--- src/rtl/func_pkg.sv ---
// Shared types and helpers for the truth-table equivalence sweeper.
package func_pkg;

  localparam int unsigned MAX_N    = 10;
  localparam int unsigned MAX_TT_W = 1 << MAX_N;

  typedef enum logic [1:0] {
    IDLE,
    LOAD,
    SWEEP,
    DONE
  } state_e;

  // Number of set bits among the low w entries of a truth table.
  function automatic int unsigned tt_popcount(input logic [MAX_TT_W-1:0] tt,
                                              input int unsigned w);
    int unsigned c = 0;
    for (int unsigned i = 0; i < w && i < MAX_TT_W; i++) begin
      if (tt[10'(i)]) c++;
    end
    return c;
  endfunction

endpackage

--- src/rtl/func_lut.sv ---
// Truth-table lookup: f = tt[vec].
module func_lut #(
  parameter  int unsigned N    = 4,
  localparam int unsigned TT_W = 1 << N
) (
  input  logic [TT_W-1:0] tt,
  input  logic [N-1:0]    vec,
  output logic            f
);

  assign f = tt[vec];

endmodule

--- src/rtl/func_equiv_sweeper.sv ---
// Sweeps all input vectors of two programmable N-input functions and reports
// equivalence, first mismatching vector, mismatch count and ON-set size of A.
module func_equiv_sweeper
  import func_pkg::*;
#(
  parameter  int unsigned N    = 4,
  localparam int unsigned TT_W = 1 << N
) (
  input  logic            clk,
  input  logic            reset,
  input  logic            start,
  input  logic            stop_on_mismatch,
  input  logic [TT_W-1:0] tt_a,
  input  logic [TT_W-1:0] tt_b,
  output logic            busy,
  output logic            done,
  output logic            equal,
  output logic [N-1:0]    first_mismatch,
  output logic [N:0]      mismatch_count,
  output logic [N:0]      ones_a,
  output logic [N-1:0]    vec
);

  state_e          state_q, state_d;
  logic [TT_W-1:0] ta_q, ta_d, tb_q, tb_d;
  logic            stop_q, stop_d;
  logic            found_q, found_d;
  logic            busy_q, busy_d, done_q, done_d, equal_q, equal_d;
  logic [N-1:0]    first_q, first_d, vec_q, vec_d;
  logic [N:0]      mc_q, mc_d, ones_q, ones_d;
  logic            fa_c, fb_c, mm_c;

  func_lut #(.N(N)) u_lut_a (.tt(ta_q), .vec(vec_q), .f(fa_c));
  func_lut #(.N(N)) u_lut_b (.tt(tb_q), .vec(vec_q), .f(fb_c));

  assign mm_c = fa_c ^ fb_c;

  // Next-state and datapath updates.
  always_comb begin
    state_d = state_q;
    ta_d    = ta_q;
    tb_d    = tb_q;
    stop_d  = stop_q;
    found_d = found_q;
    busy_d  = busy_q;
    done_d  = 1'b0;
    equal_d = equal_q;
    first_d = first_q;
    vec_d   = vec_q;
    mc_d    = mc_q;
    ones_d  = ones_q;
    unique case (state_q)
      IDLE: begin
        if (start) begin
          state_d = LOAD;
          stop_d  = stop_on_mismatch;
          busy_d  = 1'b1;
        end
      end
      LOAD: begin
        ta_d    = tt_a;
        tb_d    = tt_b;
        vec_d   = '0;
        mc_d    = '0;
        ones_d  = '0;
        first_d = '0;
        found_d = 1'b0;
        equal_d = 1'b0;
        state_d = SWEEP;
      end
      SWEEP: begin
        ones_d = ones_q + (N+1)'(fa_c);
        mc_d   = mc_q + (N+1)'(mm_c);
        if (mm_c && !found_q) begin
          first_d = vec_q;
          found_d = 1'b1;
        end
        // vec holds at the last evaluated vector; it never wraps.
        if ((vec_q == N'(TT_W - 1)) || (mm_c && stop_q)) begin
          state_d = DONE;
          busy_d  = 1'b0;
          done_d  = 1'b1;
          equal_d = (mc_d == '0);
        end else begin
          vec_d = vec_q + N'(1);
        end
      end
      DONE: begin
        state_d = IDLE;
      end
      default: begin
        state_d = IDLE;
      end
    endcase
  end

  always_ff @(posedge clk or posedge reset) begin
    if (reset) begin
      state_q <= IDLE;
      ta_q    <= '0;
      tb_q    <= '0;
      stop_q  <= 1'b0;
      found_q <= 1'b0;
      busy_q  <= 1'b0;
      done_q  <= 1'b0;
      equal_q <= 1'b0;
      first_q <= '0;
      vec_q   <= '0;
      mc_q    <= '0;
      ones_q  <= '0;
    end else begin
      state_q <= state_d;
      ta_q    <= ta_d;
      tb_q    <= tb_d;
      stop_q  <= stop_d;
      found_q <= found_d;
      busy_q  <= busy_d;
      done_q  <= done_d;
      equal_q <= equal_d;
      first_q <= first_d;
      vec_q   <= vec_d;
      mc_q    <= mc_d;
      ones_q  <= ones_d;
    end
  end

  assign busy           = busy_q;
  assign done           = done_q;
  assign equal          = equal_q;
  assign first_mismatch = first_q;
  assign mismatch_count = mc_q;
  assign ones_a         = ones_q;
  assign vec            = vec_q;

endmodule

--- config.mk ---
export PLATFORM = ihp-sg13g2
export DESIGN_NAME = func_equiv_sweeper
export DESIGN_NICKNAME = d
export VERILOG_FILES = /design/src/rtl/func_pkg.sv /design/src/rtl/func_lut.sv /design/src/rtl/func_equiv_sweeper.sv
export SDC_FILE = /design/constraint.sdc
export NUM_CORES = 1
export LEC_CHECK = 0
export BUFFER_PORTS_ARGS = -buffer_cell sg13g2_buf_2
export CAP_MARGIN = 20
export CORE_UTILIZATION = 40
export CTS_BUF_LIST = sg13g2_buf_8
export CTS_CLUSTER_DIAMETER = 100
export DETAILED_ROUTE_END_ITERATION = 8
export PLACE_DENSITY_LB_ADDON = 0.3
export SYNTH_ARGS = -nofsm -noshare
export SYNTH_HDL_FRONTEND = slang
export SYNTH_SLANG_ARGS = --single-unit
--- constraint.sdc ---
create_clock -name clk -period 3.8 [get_ports clk]
set_input_delay 0.38 -clock clk [delete_from_list [all_inputs] [get_ports clk]]
set_output_delay 0.38 -clock clk [all_outputs]
set_load 0.01 [all_outputs]
--- ihp-sg13g2_excerpts/config.mk ---
# From ihp-sg13g2/config.mk (excerpt)
# The design's config.mk overrides what is set with ?=.
export DONT_USE_CELLS += \
sg13g2_lgcp_1 \
sg13g2_sighold \
sg13g2_slgcp_1 \
sg13g2_dfrbp_2
export MIN_ROUTING_LAYER    ?= Metal2
export MAX_ROUTING_LAYER    ?= Metal5
--- ihp-sg13g2_excerpts/tech.lef ---
# From ihp-sg13g2/lef/sg13g2_tech.lef (excerpt)
LAYER Metal2
  TYPE ROUTING ;
  DIRECTION VERTICAL ;
  PITCH 0.48 ;
  WIDTH 0.20 ;
END Metal2
LAYER Metal3
  TYPE ROUTING ;
  DIRECTION HORIZONTAL ;
  PITCH 0.42 ;
  WIDTH 0.20 ;
END Metal3
LAYER Metal4
  TYPE ROUTING ;
  DIRECTION VERTICAL ;
  PITCH 0.48 ;
  WIDTH 0.20 ;
END Metal4
LAYER Metal5
  TYPE ROUTING ;
  DIRECTION HORIZONTAL ;
  PITCH 0.42 ;
  WIDTH 0.20 ;
END Metal5
# From ihp-sg13g2/lef/sg13g2_stdcell.lef (excerpt)
SITE CoreSite
  CLASS CORE ;
  SIZE 0.48 BY 3.78 ;
END CoreSite
--- ihp-sg13g2_excerpts/setRC.tcl ---
# From ihp-sg13g2/setRC.tcl (excerpt)
# Resistance in kohm and capacitance in pF, per um of wire. Final timing uses extracted values instead.
set_layer_rc -layer Metal2 -resistance 2.53519E-03 -capacitance 1.69121E-04
set_layer_rc -layer Metal3 -resistance 1.54329E-03 -capacitance 1.82832E-04
set_layer_rc -layer Metal4 -resistance 6.31424E-04 -capacitance 1.66454E-04
set_layer_rc -layer Metal5 -resistance 6.84051E-04 -capacitance 8.57431E-05
set_wire_rc -signal -resistance 2.07259E-03 -capacitance 1.73072E-04
set_wire_rc -clock -resistance 2.48603E-03 -capacitance 1.44812E-04
--- ihp-sg13g2_excerpts/cells.lib ---
/* An excerpt, not the whole library; the values are those that the flow read. It holds, for a
   selection of cell families, the type with the most total area after synthesis. Some cells of the
   worst setup path after layout are included. Some of that path's arcs have their delay table, with
   only the index points near the path's slews and loads. Of an arc's conditions, only those that
   set its delay on the path are kept. Other cells, attributes and tables are omitted. */
/* ihp-sg13g2/lib/sg13g2_stdcell_typ_1p20V_25C.lib */
library (sg13g2_stdcell_typ_1p20V_25C) {
  delay_model : table_lookup;
  capacitive_load_unit (1,pf);
  leakage_power_unit : "1pW";
  time_unit : "1ns";
  voltage_unit : "1V";
  input_threshold_pct_fall : 50;
  input_threshold_pct_rise : 50;
  nom_temperature : 25;
  nom_voltage : 1.2;
  output_threshold_pct_fall : 50;
  output_threshold_pct_rise : 50;
  slew_lower_threshold_pct_fall : 20;
  slew_lower_threshold_pct_rise : 20;
  slew_upper_threshold_pct_fall : 80;
  slew_upper_threshold_pct_rise : 80;
  operating_conditions (sg13g2_stdcell_typ_1p20V_25C) {
    process : 1;
    temperature : 25;
    voltage : 1.2;
  }
  lu_table_template (TIMING_DELAY_7x7ds1) {
    variable_1 : input_net_transition;
    variable_2 : total_output_net_capacitance;
  }
  cell (sg13g2_a221oi_1) {
    area : 14.5152;
    pin (Y) {
      direction : "output";
      function : "!((A1*A2)+(B1*B2)+C1)";
      timing () {
        related_pin : "A2";
        timing_sense : negative_unate;
        timing_type : combinational;
        when : "(A1 * B1 * !B2 * !C1)";
        cell_rise (TIMING_DELAY_7x7ds1) {
          index_1 ("0.0966, 0.174");
          index_2 ("0.001, 0.0234, 0.039");
          values ( \
            "0.148888, 0.349803, 0.48724", \
            "0.16945, 0.373222, 0.510878" \
          );
        }
      }
    }
    pin (A1) {
      direction : "input";
      capacitance : 0.00296655;
      rise_capacitance : 0.00294125;
      fall_capacitance : 0.00299185;
    }
    pin (A2) {
      direction : "input";
      capacitance : 0.00300247;
      rise_capacitance : 0.00305076;
      fall_capacitance : 0.00295419;
    }
    pin (B1) {
      direction : "input";
      capacitance : 0.00292453;
      rise_capacitance : 0.00291621;
      fall_capacitance : 0.00293285;
    }
    pin (B2) {
      direction : "input";
      capacitance : 0.00302059;
      rise_capacitance : 0.00308525;
      fall_capacitance : 0.00295594;
    }
    pin (C1) {
      direction : "input";
      capacitance : 0.0028559;
      rise_capacitance : 0.00293337;
      fall_capacitance : 0.00277843;
    }
  }
  cell (sg13g2_and2_1) {
    area : 9.072;
    pin (X) {
      direction : "output";
      function : "(A*B)";
      timing () {
        related_pin : "B";
        timing_sense : positive_unate;
        timing_type : combinational;
        cell_rise (TIMING_DELAY_7x7ds1) {
          index_1 ("0.0186, 0.0966, 0.174, 0.3294");
          index_2 ("0.001, 0.0234, 0.039");
          values ( \
            "0.0708644, 0.139707, 0.183297", \
            "0.101782, 0.171414, 0.21506", \
            "0.12286, 0.19369, 0.237393", \
            "0.153264, 0.226618, 0.270243" \
          );
        }
      }
    }
    pin (A) {
      direction : "input";
      capacitance : 0.00254256;
      rise_capacitance : 0.00254437;
      fall_capacitance : 0.00254074;
    }
    pin (B) {
      direction : "input";
      capacitance : 0.00253612;
      rise_capacitance : 0.0025895;
      fall_capacitance : 0.00248274;
    }
  }
  cell (sg13g2_buf_1) {
    area : 7.2576;
    pin (X) {
      direction : "output";
      function : "A";
      timing () {
        related_pin : "A";
        timing_sense : positive_unate;
        timing_type : combinational;
        cell_rise (TIMING_DELAY_7x7ds1) {
          index_1 ("0.0186, 0.0966, 0.174, 0.3294");
          index_2 ("0.0234, 0.039, 0.0648, 0.108");
          values ( \
            "0.115315, 0.158891, 0.230819, 0.350969", \
            "0.149228, 0.192875, 0.26469, 0.385024", \
            "0.170779, 0.214343, 0.286279, 0.406452", \
            "0.202704, 0.246186, 0.317797, 0.437829" \
          );
        }
      }
    }
    pin (A) {
      direction : "input";
      capacitance : 0.00226339;
      rise_capacitance : 0.00229273;
      fall_capacitance : 0.00223405;
    }
  }
  cell (sg13g2_dfrbpq_1) {
    area : 48.9888;
    cell_leakage_power : 510.516;
    pin (Q) {
      direction : "output";
      function : "IQ";
      timing () {
        related_pin : "CLK";
        timing_sense : non_unate;
        timing_type : rising_edge;
        cell_rise (TIMING_DELAY_7x7ds1) {
          index_1 ("0.0186, 0.0966, 0.174");
          index_2 ("0.001, 0.0234");
          values ( \
            "0.156312, 0.221556", \
            "0.193883, 0.259702", \
            "0.219552, 0.28525" \
          );
        }
      }
    }
    pin (CLK) {
      direction : "input";
      capacitance : 0.00276968;
      rise_capacitance : 0.00296935;
      fall_capacitance : 0.00253673;
    }
    pin (D) {
      direction : "input";
      capacitance : 0.00141962;
      rise_capacitance : 0.00140953;
      fall_capacitance : 0.00142972;
    }
    pin (RESET_B) {
      direction : "input";
      capacitance : 0.00508666;
      rise_capacitance : 0.00509659;
      fall_capacitance : 0.00507838;
    }
    ff (IQ,IQN) {
      clear : "RESET_B'";
      clocked_on : "CLK";
      next_state : "D";
    }
  }
  cell (sg13g2_mux2_1) {
    area : 18.144;
    cell_leakage_power : 246.339;
    pin (X) {
      direction : "output";
      function : "(!S*A0)+(S*A1)";
    }
    pin (A0) {
      direction : "input";
      capacitance : 0.00278055;
      rise_capacitance : 0.00282301;
      fall_capacitance : 0.00273808;
    }
    pin (A1) {
      direction : "input";
      capacitance : 0.00288461;
      rise_capacitance : 0.0029269;
      fall_capacitance : 0.00284232;
    }
    pin (S) {
      direction : "input";
      capacitance : 0.00505031;
      rise_capacitance : 0.00509659;
      fall_capacitance : 0.00500403;
    }
  }
  cell (sg13g2_mux4_1) {
    area : 38.1024;
    pin (X) {
      direction : "output";
      function : "(A0*(!S0*!S1))+(A1*(S0*!S1))+(A2*(!S0*S1))+(A3*(S0*S1))";
      timing () {
        related_pin : "A3";
        timing_sense : positive_unate;
        timing_type : combinational;
        cell_fall (TIMING_DELAY_7x7ds1) {
          index_1 ("0.0186, 0.0966");
          index_2 ("0.001, 0.0234");
          values ( \
            "0.171646, 0.252591", \
            "0.202228, 0.283032" \
          );
        }
      }
    }
    pin (A0) {
      direction : "input";
      capacitance : 0.0027824;
      rise_capacitance : 0.00282588;
      fall_capacitance : 0.00273892;
    }
    pin (A1) {
      direction : "input";
      capacitance : 0.00275974;
      rise_capacitance : 0.00280055;
      fall_capacitance : 0.00271894;
    }
    pin (A2) {
      direction : "input";
      capacitance : 0.00278105;
      rise_capacitance : 0.0028228;
      fall_capacitance : 0.0027393;
    }
    pin (A3) {
      direction : "input";
      capacitance : 0.00284281;
      rise_capacitance : 0.00288339;
      fall_capacitance : 0.00280222;
    }
    pin (S0) {
      direction : "input";
      capacitance : 0.00824878;
      rise_capacitance : 0.00983066;
      fall_capacitance : 0.0066669;
    }
    pin (S1) {
      direction : "input";
      capacitance : 0.00501805;
      rise_capacitance : 0.0050733;
      fall_capacitance : 0.0049628;
    }
  }
  cell (sg13g2_nand3_1) {
    area : 9.072;
    cell_leakage_power : 87.1848;
    pin (Y) {
      direction : "output";
      function : "!(A*B*C)";
      timing () {
        related_pin : "B";
        timing_sense : negative_unate;
        timing_type : combinational;
        cell_fall (TIMING_DELAY_7x7ds1) {
          index_1 ("0.0966, 0.174");
          index_2 ("0.001, 0.0234, 0.039");
          values ( \
            "0.0793009, 0.223065, 0.316535", \
            "0.0964369, 0.254611, 0.349713" \
          );
        }
      }
    }
    pin (A) {
      direction : "input";
      capacitance : 0.00287977;
      rise_capacitance : 0.00291574;
      fall_capacitance : 0.0028438;
    }
    pin (B) {
      direction : "input";
      capacitance : 0.00300949;
      rise_capacitance : 0.00311491;
      fall_capacitance : 0.00290407;
    }
    pin (C) {
      direction : "input";
      capacitance : 0.00297917;
      rise_capacitance : 0.00310025;
      fall_capacitance : 0.00285809;
    }
  }
  cell (sg13g2_xor2_1) {
    area : 14.5152;
    pin (X) {
      direction : "output";
      function : "(A^B)";
      timing () {
        related_pin : "A";
        timing_sense : non_unate;
        timing_type : combinational;
        cell_rise (TIMING_DELAY_7x7ds1) {
          index_1 ("0.0186, 0.0966, 0.174");
          index_2 ("0.0234, 0.039, 0.0648");
          values ( \
            "0.190667, 0.281033, 0.430612", \
            "0.223767, 0.314427, 0.463875", \
            "0.25163, 0.343049, 0.492722" \
          );
        }
      }
    }
    pin (A) {
      direction : "input";
      capacitance : 0.00574527;
      rise_capacitance : 0.00581365;
      fall_capacitance : 0.00567688;
    }
    pin (B) {
      direction : "input";
      capacitance : 0.00513561;
      rise_capacitance : 0.00521677;
      fall_capacitance : 0.00505445;
    }
  }
}
Word-level counts from Yosys, hierarchy flattened --
Index checks and enable logic that the tools add are counted. W data, S select, Z words.
Storage, ports and cells: register bits after elaboration 57, input port bits 36, output and inout port bits 21, logic and storage cells 61
Cells by class: $add $sub $neg 3, magnitude comparators 1, equality and inequality tests 8, multiplexer cells 22, bitwise operators 1, reductions and logical operators 14
Operators with widths (number):
- $pmux W5 S2 | 2
- $pmux W4 S2 | 2
- $add A5 B1 Y5 | 2
- $reduce_and A2 Y1 | 5
- $bmux W1 S4 | 2
- $mux W1 | 8
- $mux W4 | 2
- $ne A2 B2 Y1 const B | 4
- $pmux W2 S4 | 1
- $pmux W1 S2 | 3
- $logic_not A5 Y1 | 1
- $lt A4 B5 Y1 const B | 1
- $add A4 B1 Y4 const B | 1
- $eq A2 B2 Y1 const B | 2
- $eq A4 B4 Y1 const B | 1
- $mux W2 | 2
- $reduce_bool A2 Y1 | 2
- $reduce_and A3 Y1 | 1
- $eq A2 B1 Y1 const B | 1
- $logic_and A1 B1 Y1 | 2
- $logic_not A2 Y1 | 1
- $logic_not A1 Y1 | 1
- $logic_or A1 B1 Y1 | 1
- $xor A1 B1 Y1 | 1

Logic depth before layout (Yosys ltp) --
depth after elaboration 7, gate-level depth with buffers 9, mapped depth without buffers 6

Hierarchy --
Synthesis repeated with hierarchy kept, for this count alone.
Second synthesis, totals: cells, all modules 230, area, all modules 4947.8 µm²
By module, submodules not included:
- func_equiv_sweeper | instances 1, cells an instance 220, area an instance 4566.8 µm², seq. area each 2792.4 µm²
- func_lut | instances 2, cells an instance 5, area an instance 190.5 µm², seq. area each 0.0 µm²

Worst setup path before layout --
No wires, ideal clock.
path type reg2reg, start point reg vec_q[0] (netlist: vec[0]), end point reg mc_q[4] (netlist: mismatch_count[4]), library setup time 138 ps, arrival time 1321 ps, required time 3662 ps, path slack 2341 ps, stages on the path, launching flop included 9, period minus slack after synthesis 1459 ps, cell sequence dfrbpq_1 buf_8 mux4_1 mux4_1 xor2_1 and2_1 buf_2 nand3_1 a221oi_1
On the way: word-level cells in the longest chain between the ends 5, elaborated cells on any way between the ends 7, those cells by class add/sub (1); mux (5); bitwise (1)
RTL lines:
- from (decl) | line func_equiv_sweeper.sv:29 | logic [N-1:0] first_q, first_d, vec_q, vec_d;
- from (signal assigned) | line func_equiv_sweeper.sv:121 | vec_q <= vec_d;
- $bmux W1 S4 | line func_lut.sv:11 | assign f = tt[vec];
- $mux W1 (not written as such) | line func_lut.sv:11
- $xor A1 B1 Y1 (*) | line func_equiv_sweeper.sv:36 | assign mm_c = fa_c ^ fb_c;
- $add A5 B1 Y5 (*) | line func_equiv_sweeper.sv:73 | mc_d = mc_q + (N+1)'(mm_c);
- $pmux W5 S2 (*) | line func_equiv_sweeper.sv:52 | unique case (state_q)
- to (signal assigned) | line func_equiv_sweeper.sv:122 | mc_q <= mc_d;
- to (decl) | line func_equiv_sweeper.sv:30 | logic [N:0] mc_q, mc_d, ones_q, ones_d;
Every way passes the cells marked *; elsewhere a longest branch is shown, timed or not. The select of a mux whose other input is x is not followed. A chain may end at the register's enable or synchronous reset.

Worst setup path in the final report --
start point reg vec_q[2] (netlist: vec[2]), end point reg mc_q[4] (netlist: mismatch_count[4])
The elaborated chain is that of the path after synthesis.

Use of the excerpt's cells after synthesis --
Cells by type:
- dfrbpq_1 | number 57, area of all instances 2792.4 µm²
- mux2_1 | number 34, area of all instances 616.9 µm²
- mux4_1 | number 10, area of all instances 381.0 µm²
- nand3_1 | number 29, area of all instances 263.1 µm²
- buf_1 | number 13, area of all instances 94.3 µm²
- and2_1 | number 7, area of all instances 63.5 µm²
- a221oi_1 | number 2, area of all instances 29.0 µm²
- xor2_1 | number 1, area of all instances 14.5 µm²
- other types (17) | number 94, area of all instances 879.8 µm²
- all cells | number 247, area of all instances 5134.6 µm²

Worst setup path after layout, arc by arc --
Loads are pin plus wire capacitance. Wire resistance can move a delay away from a plain table lookup.
Start of the path: path type reg2reg, launch clock arrival 0.2153 ns
Arcs:
- dfrbpq_1 | arc CLK to Q, transitions rise to rise, wire delay to the input 0.0000 ns, slew at the input 0.0279 ns, fanout 2, output load 0.0126 pF, arc delay 0.1946 ns, output arrival 0.4099 ns
- buf_1 | arc A to X, transitions rise to rise, wire delay to the input 0.0001 ns, slew at the input 0.0600 ns, fanout 8, output load 0.0314 pF, arc delay 0.1555 ns, output arrival 0.5655 ns
- buf_1 | arc A to X, transitions rise to rise, wire delay to the input 0.0004 ns, slew at the input 0.1337 ns, fanout 7, output load 0.0648 pF, arc delay 0.2744 ns, output arrival 0.8403 ns
- mux4_1 | arc S0 to X, transitions rise to fall, wire delay to the input 0.0005 ns, slew at the input 0.2674 ns, fanout 1, output load 0.0052 pF, arc delay 0.2972 ns, output arrival 1.1380 ns
- mux4_1 | arc A3 to X, transitions fall to fall, wire delay to the input 0.0001 ns, slew at the input 0.0481 ns, fanout 5, output load 0.0231 pF, arc delay 0.2628 ns, output arrival 1.4008 ns
- xor2_1 | arc A to X, transitions fall to rise, wire delay to the input 0.0001 ns, slew at the input 0.1010 ns, fanout 7, output load 0.0322 pF, arc delay 0.2761 ns, output arrival 1.6770 ns
- buf_1 | arc A to X, transitions rise to rise, wire delay to the input 0.0004 ns, slew at the input 0.2860 ns, fanout 7, output load 0.0328 pF, arc delay 0.2198 ns, output arrival 1.8972 ns
- and2_1 | arc B to X, transitions rise to rise, wire delay to the input 0.0005 ns, slew at the input 0.1406 ns, fanout 6, output load 0.0265 pF, arc delay 0.1926 ns, output arrival 2.0902 ns
- nand3_1 | arc B to Y, transitions rise to fall, wire delay to the input 0.0002 ns, slew at the input 0.1157 ns, fanout 1, output load 0.0036 pF, arc delay 0.1004 ns, output arrival 2.1909 ns
- a221oi_1 | arc A2 to Y, transitions fall to rise, wire delay to the input 0.0000 ns, slew at the input 0.1022 ns, fanout 1, output load 0.0034 pF, arc delay 0.1719 ns, output arrival 2.3627 ns
At the end point: arrival time 2.3628 ns, required time 3.8744 ns, path slack 1.5116 ns

==> impl_metrics.ini <==
[outcome]
status = finished with violations
violations = fanout limit

[critical_path]
worstSetupPathType = reg -> reg
crit_chain = buf_1 > buf_1 > mux4_1 > mux4_1 > xor2_1 > buf_1 > and2_1 > nand3_1 > a221oi_1
cpMostUsedCell = buf_1
cp_slowest_cell = mux4_1
cpPeakStageDelay_ns = 0.30
endpoint_kind = flip-flop
start_kind = flip-flop
crit_required_ns = 3.87
cp_max_fo = 8
critPathArrivalTime_ns = 2.36

[die]
ios = 57
rows = 29
nWellTaps = 0
die-area_mm2 = 0.02199
start_util_pct = 41.53
fp.coreArea_mm2 = 0.01237
die_h_um = 148.3
fp.dieW_um = 148.3

[grt]
grtUsageTotal_pct = 6.074
grt-ovfl-total = 0
grt_pass1_vias = 2298
antenna_found_initial = 0
grt_max_degree = 17
grt_pass1_wl_um = 14760

[placement]
place_congestion = 0.4999
placed_cell_area_mm2 = 0.005661
dp_hpwl_um = 7042
io_buffers = 56
placed_cells = 313

[clock_tree]
cts_tree = done
hold_buffers = 0
post_cts_resized = 0
clk_path_buf_depth = 2
cts_made_buffers = 17
cts_setup_buffers = 0
htree_num_levels = 4
path_clk_slew_ns = 0.03
clock_sinks = 57
root_buffer = buf_8
clkLatencyLatePin_ns = 0.22

[synth]
synth_cells = 247
ys_top_cells_by_area = dfrbpq_1 (54%), mux2_1 (12%), mux4_1 (7.4%), nand3_1 (5.1%), o21ai_1 (2.5%)
synth_nets = 283
yosysWarnings = 1
synth.top_cells.by_count = dfrbpq_1 (57), mux2_1 (34), nand3_1 (29)
synth_area_mm2 = 0.005135
synth_most_common_cell = dfrbpq_1
yosysUniqueCellTypes = 25
yosys.area.top_type_share_pct = 54.38
syn_area_per_cell_um2 = 20.79
synth_flop_cell = dfrbpq_1
seq_area_frac_synth_pct = 54.38
synth_largest_area_cell = dfrbpq_1
synth_seq_cells = 57

[power]
pwr-share-comb_pct = 31.5
p_per_area_mw_per_mm2 = 430.0
clkPwrFrac_pct = 19.4
p_switching_mw = 0.6838
finalPower_mw = 2.623
peakVddDrop_mv = 2.822
p_seq_share_pct = 49.2
p_int_mw = 1.939
p_leak_nw = 428.9
swShare_pct = 26.07

[finish]
layout-drive-gt1-share_pct = 21.66
final_cell_area_mm2 = 0.006100
syn_to_final_growth_pct = 18.80
fin_util_pct = 49.33
fill_cells = 708
n_antenna_cell = 0
finalNonFillerCells = 337
fin_nets = 368

[timing]
hold_viol = 0
max_freq_mhz = 437.0
drv_slew = 0
drv_fanout = 1
period_minus_slack_ns = 2.288
fin_setup_tns_ns = 0
tightest_slew_ns = 0.3178
finalCritPeriodShare_pct = 60.22
skew_ns = 0.008099
max_slew_margin_pct = 87.33
report.final.setup_viol = 0
rsz0062_at_grt = false

[routing]
vias = 2116
drtPass1Iterations = 4
wl_per_cell_um = 27.53
viasPerCell = 6.279
ant_nets = 0
drt_iter0_markers = 156
route.detailed.drc = 0
wirelength_um = 9277

[job]
cap_viol_max_count = 0

[hold_path]
hold_path_class = reg -> reg
cell families (layout without fill, tap and decap cells):
| logic type | Yosys count | count (layout) | share of synthesized area, % |
|---|---|---|---|
| XOR/XNOR | 1 | 1 | 0.2827 |
| buffers and inverters | 29 | 119 | 4.806 |
| AO/OA/AOI/OAI | 37 | 37 | 7.241 |
| multiplexers | 44 | 44 | 19.44 |
| flip-flops | 57 | 57 | 54.38 |
| AND/OR/NAND/NOR | 79 | 79 | 13.85 |
per-stage QoR:
| stage | hold slack, ns | setup slack (ns) |
|---|---|---|
| 5_1_grt | 0.3202 | 1.334 |
| 6_report | 0.2847 | 1.512 |
| 4_1_cts | 0.2881 | 1.505 |
| 3_5_place_dp | 0.2806 | 1.547 |
| 2_1_floorplan | 0.2802 | 2.213 |
| 3_3_place_gp | 0.2774 | 1.656 |
placed cells by master, fill, tap and decap left out:
| cell type | instances |
|---|---|
| a221oi_1 | 2 |
| mux4_1 | 10 |
| a22oi_1 | 4 |
| and3_1 | 2 |
| a21oi_1 | 12 |
| dfrbpq_1 | 57 |
| buf_2 | 56 |
| o21ai_1 | 14 |
| inv_1 | 17 |
| a21o_1 | 5 |
| buf_8 | 17 |
| nor2b_1 | 6 |
| mux2_1 | 34 |
| xor2_1 | 1 |
| nand3b_1 | 1 |
| buf_1 | 29 |
| nor4_1 | 2 |
| nor2_1 | 8 |
| and2_1 | 7 |
| nor3_1 | 5 |
| and4_1 | 1 |
| nand3_1 | 29 |
| nand2_1 | 11 |
| nand4_1 | 5 |
| nand2b_1 | 2 |
critical path, delay by kind of cell, from the launching register on:
kind                      cells  cell delay (ns)
buffers and inverters         3             0.65
muxes                         2             0.56
and+or+nand+nor               2             0.29
xor gates and xnor gates      1             0.28
DFF                           1             0.19
AOI/OAI and AO/OA             1             0.17
power by group through the flow:
stage	Combinational [mW]	Sequential, mW	Clock, mW
final	0.826	1.29	0.508
after global routing	0.913	1.32	0.546
after CTS	0.830	1.30	0.517
after detailed placement	0.824	1.30	0
after global placement	0.810	1.31	0
after floorplan	0.675	1.26	0
final timing paths:
| kind | cells past startpoint | start | end | slack (ns) |
|---|---|---|---|---|
| worst max-delay path | 9 | vec[2]$_DFFE_PP0P_ | mismatch_count[4]$_DFFE_PP0P_ | 1.51 |
| min in group asynchronous | 2 | reset | tb_q[1]$_DFFE_PP0P_ | 0.46 |
| max in group asynchronous | 5 | reset | first_mismatch[1]$_DFFE_PP0P_ | 2.55 |
| worst min-delay path | 2 | busy$_DFFE_PP0P_ | busy$_DFFE_PP0P_ | 0.28 |
| worst min register to register | 2 | busy$_DFFE_PP0P_ | busy$_DFFE_PP0P_ | 0.28 |
| worst max register to register | 9 | vec[2]$_DFFE_PP0P_ | mismatch_count[4]$_DFFE_PP0P_ | 1.51 |
per-layer routing:
| metal | vias to the layer above | global-route usage [%] | wire length (um) |
|---|---|---|---|
| Metal1 | 1126 | - | - |
| Metal2 | 951 | 14.29 | 4697 |
| Metal3 | 39 | 10.40 | 4396 |
| Metal4 | 0 | 0 | 183 |
| Metal5 | - | 0 | 0 |
final cells by class:
| cell class | instances | area [um2] | share of cell area (%) |
|---|---|---|---|
| Multi-Input combinational cell | 161 | 2096 | 34.35 |
| Sequential cell | 57 | 2792 | 45.78 |
| Clock buffer | 17 | 401.0 | 6.573 |
| Timing Repair Buffer | 85 | 718.5 | 11.78 |
| Clock inverter | 7 | 38.10 | 0.6246 |
| Inverter | 10 | 54.43 | 0.8923 |
state kept, by name (all words and copies together), names as in the netlist:
name / flops
busy: 1
done: 1
equal: 1
first_mismatch: 4
found_q: 1
mismatch_count: 5
ones_a: 5
state_q: 2
stop_q: 1
ta_q: 16
tb_q: 16
vec: 4
(Power assumes the default switching activity.)
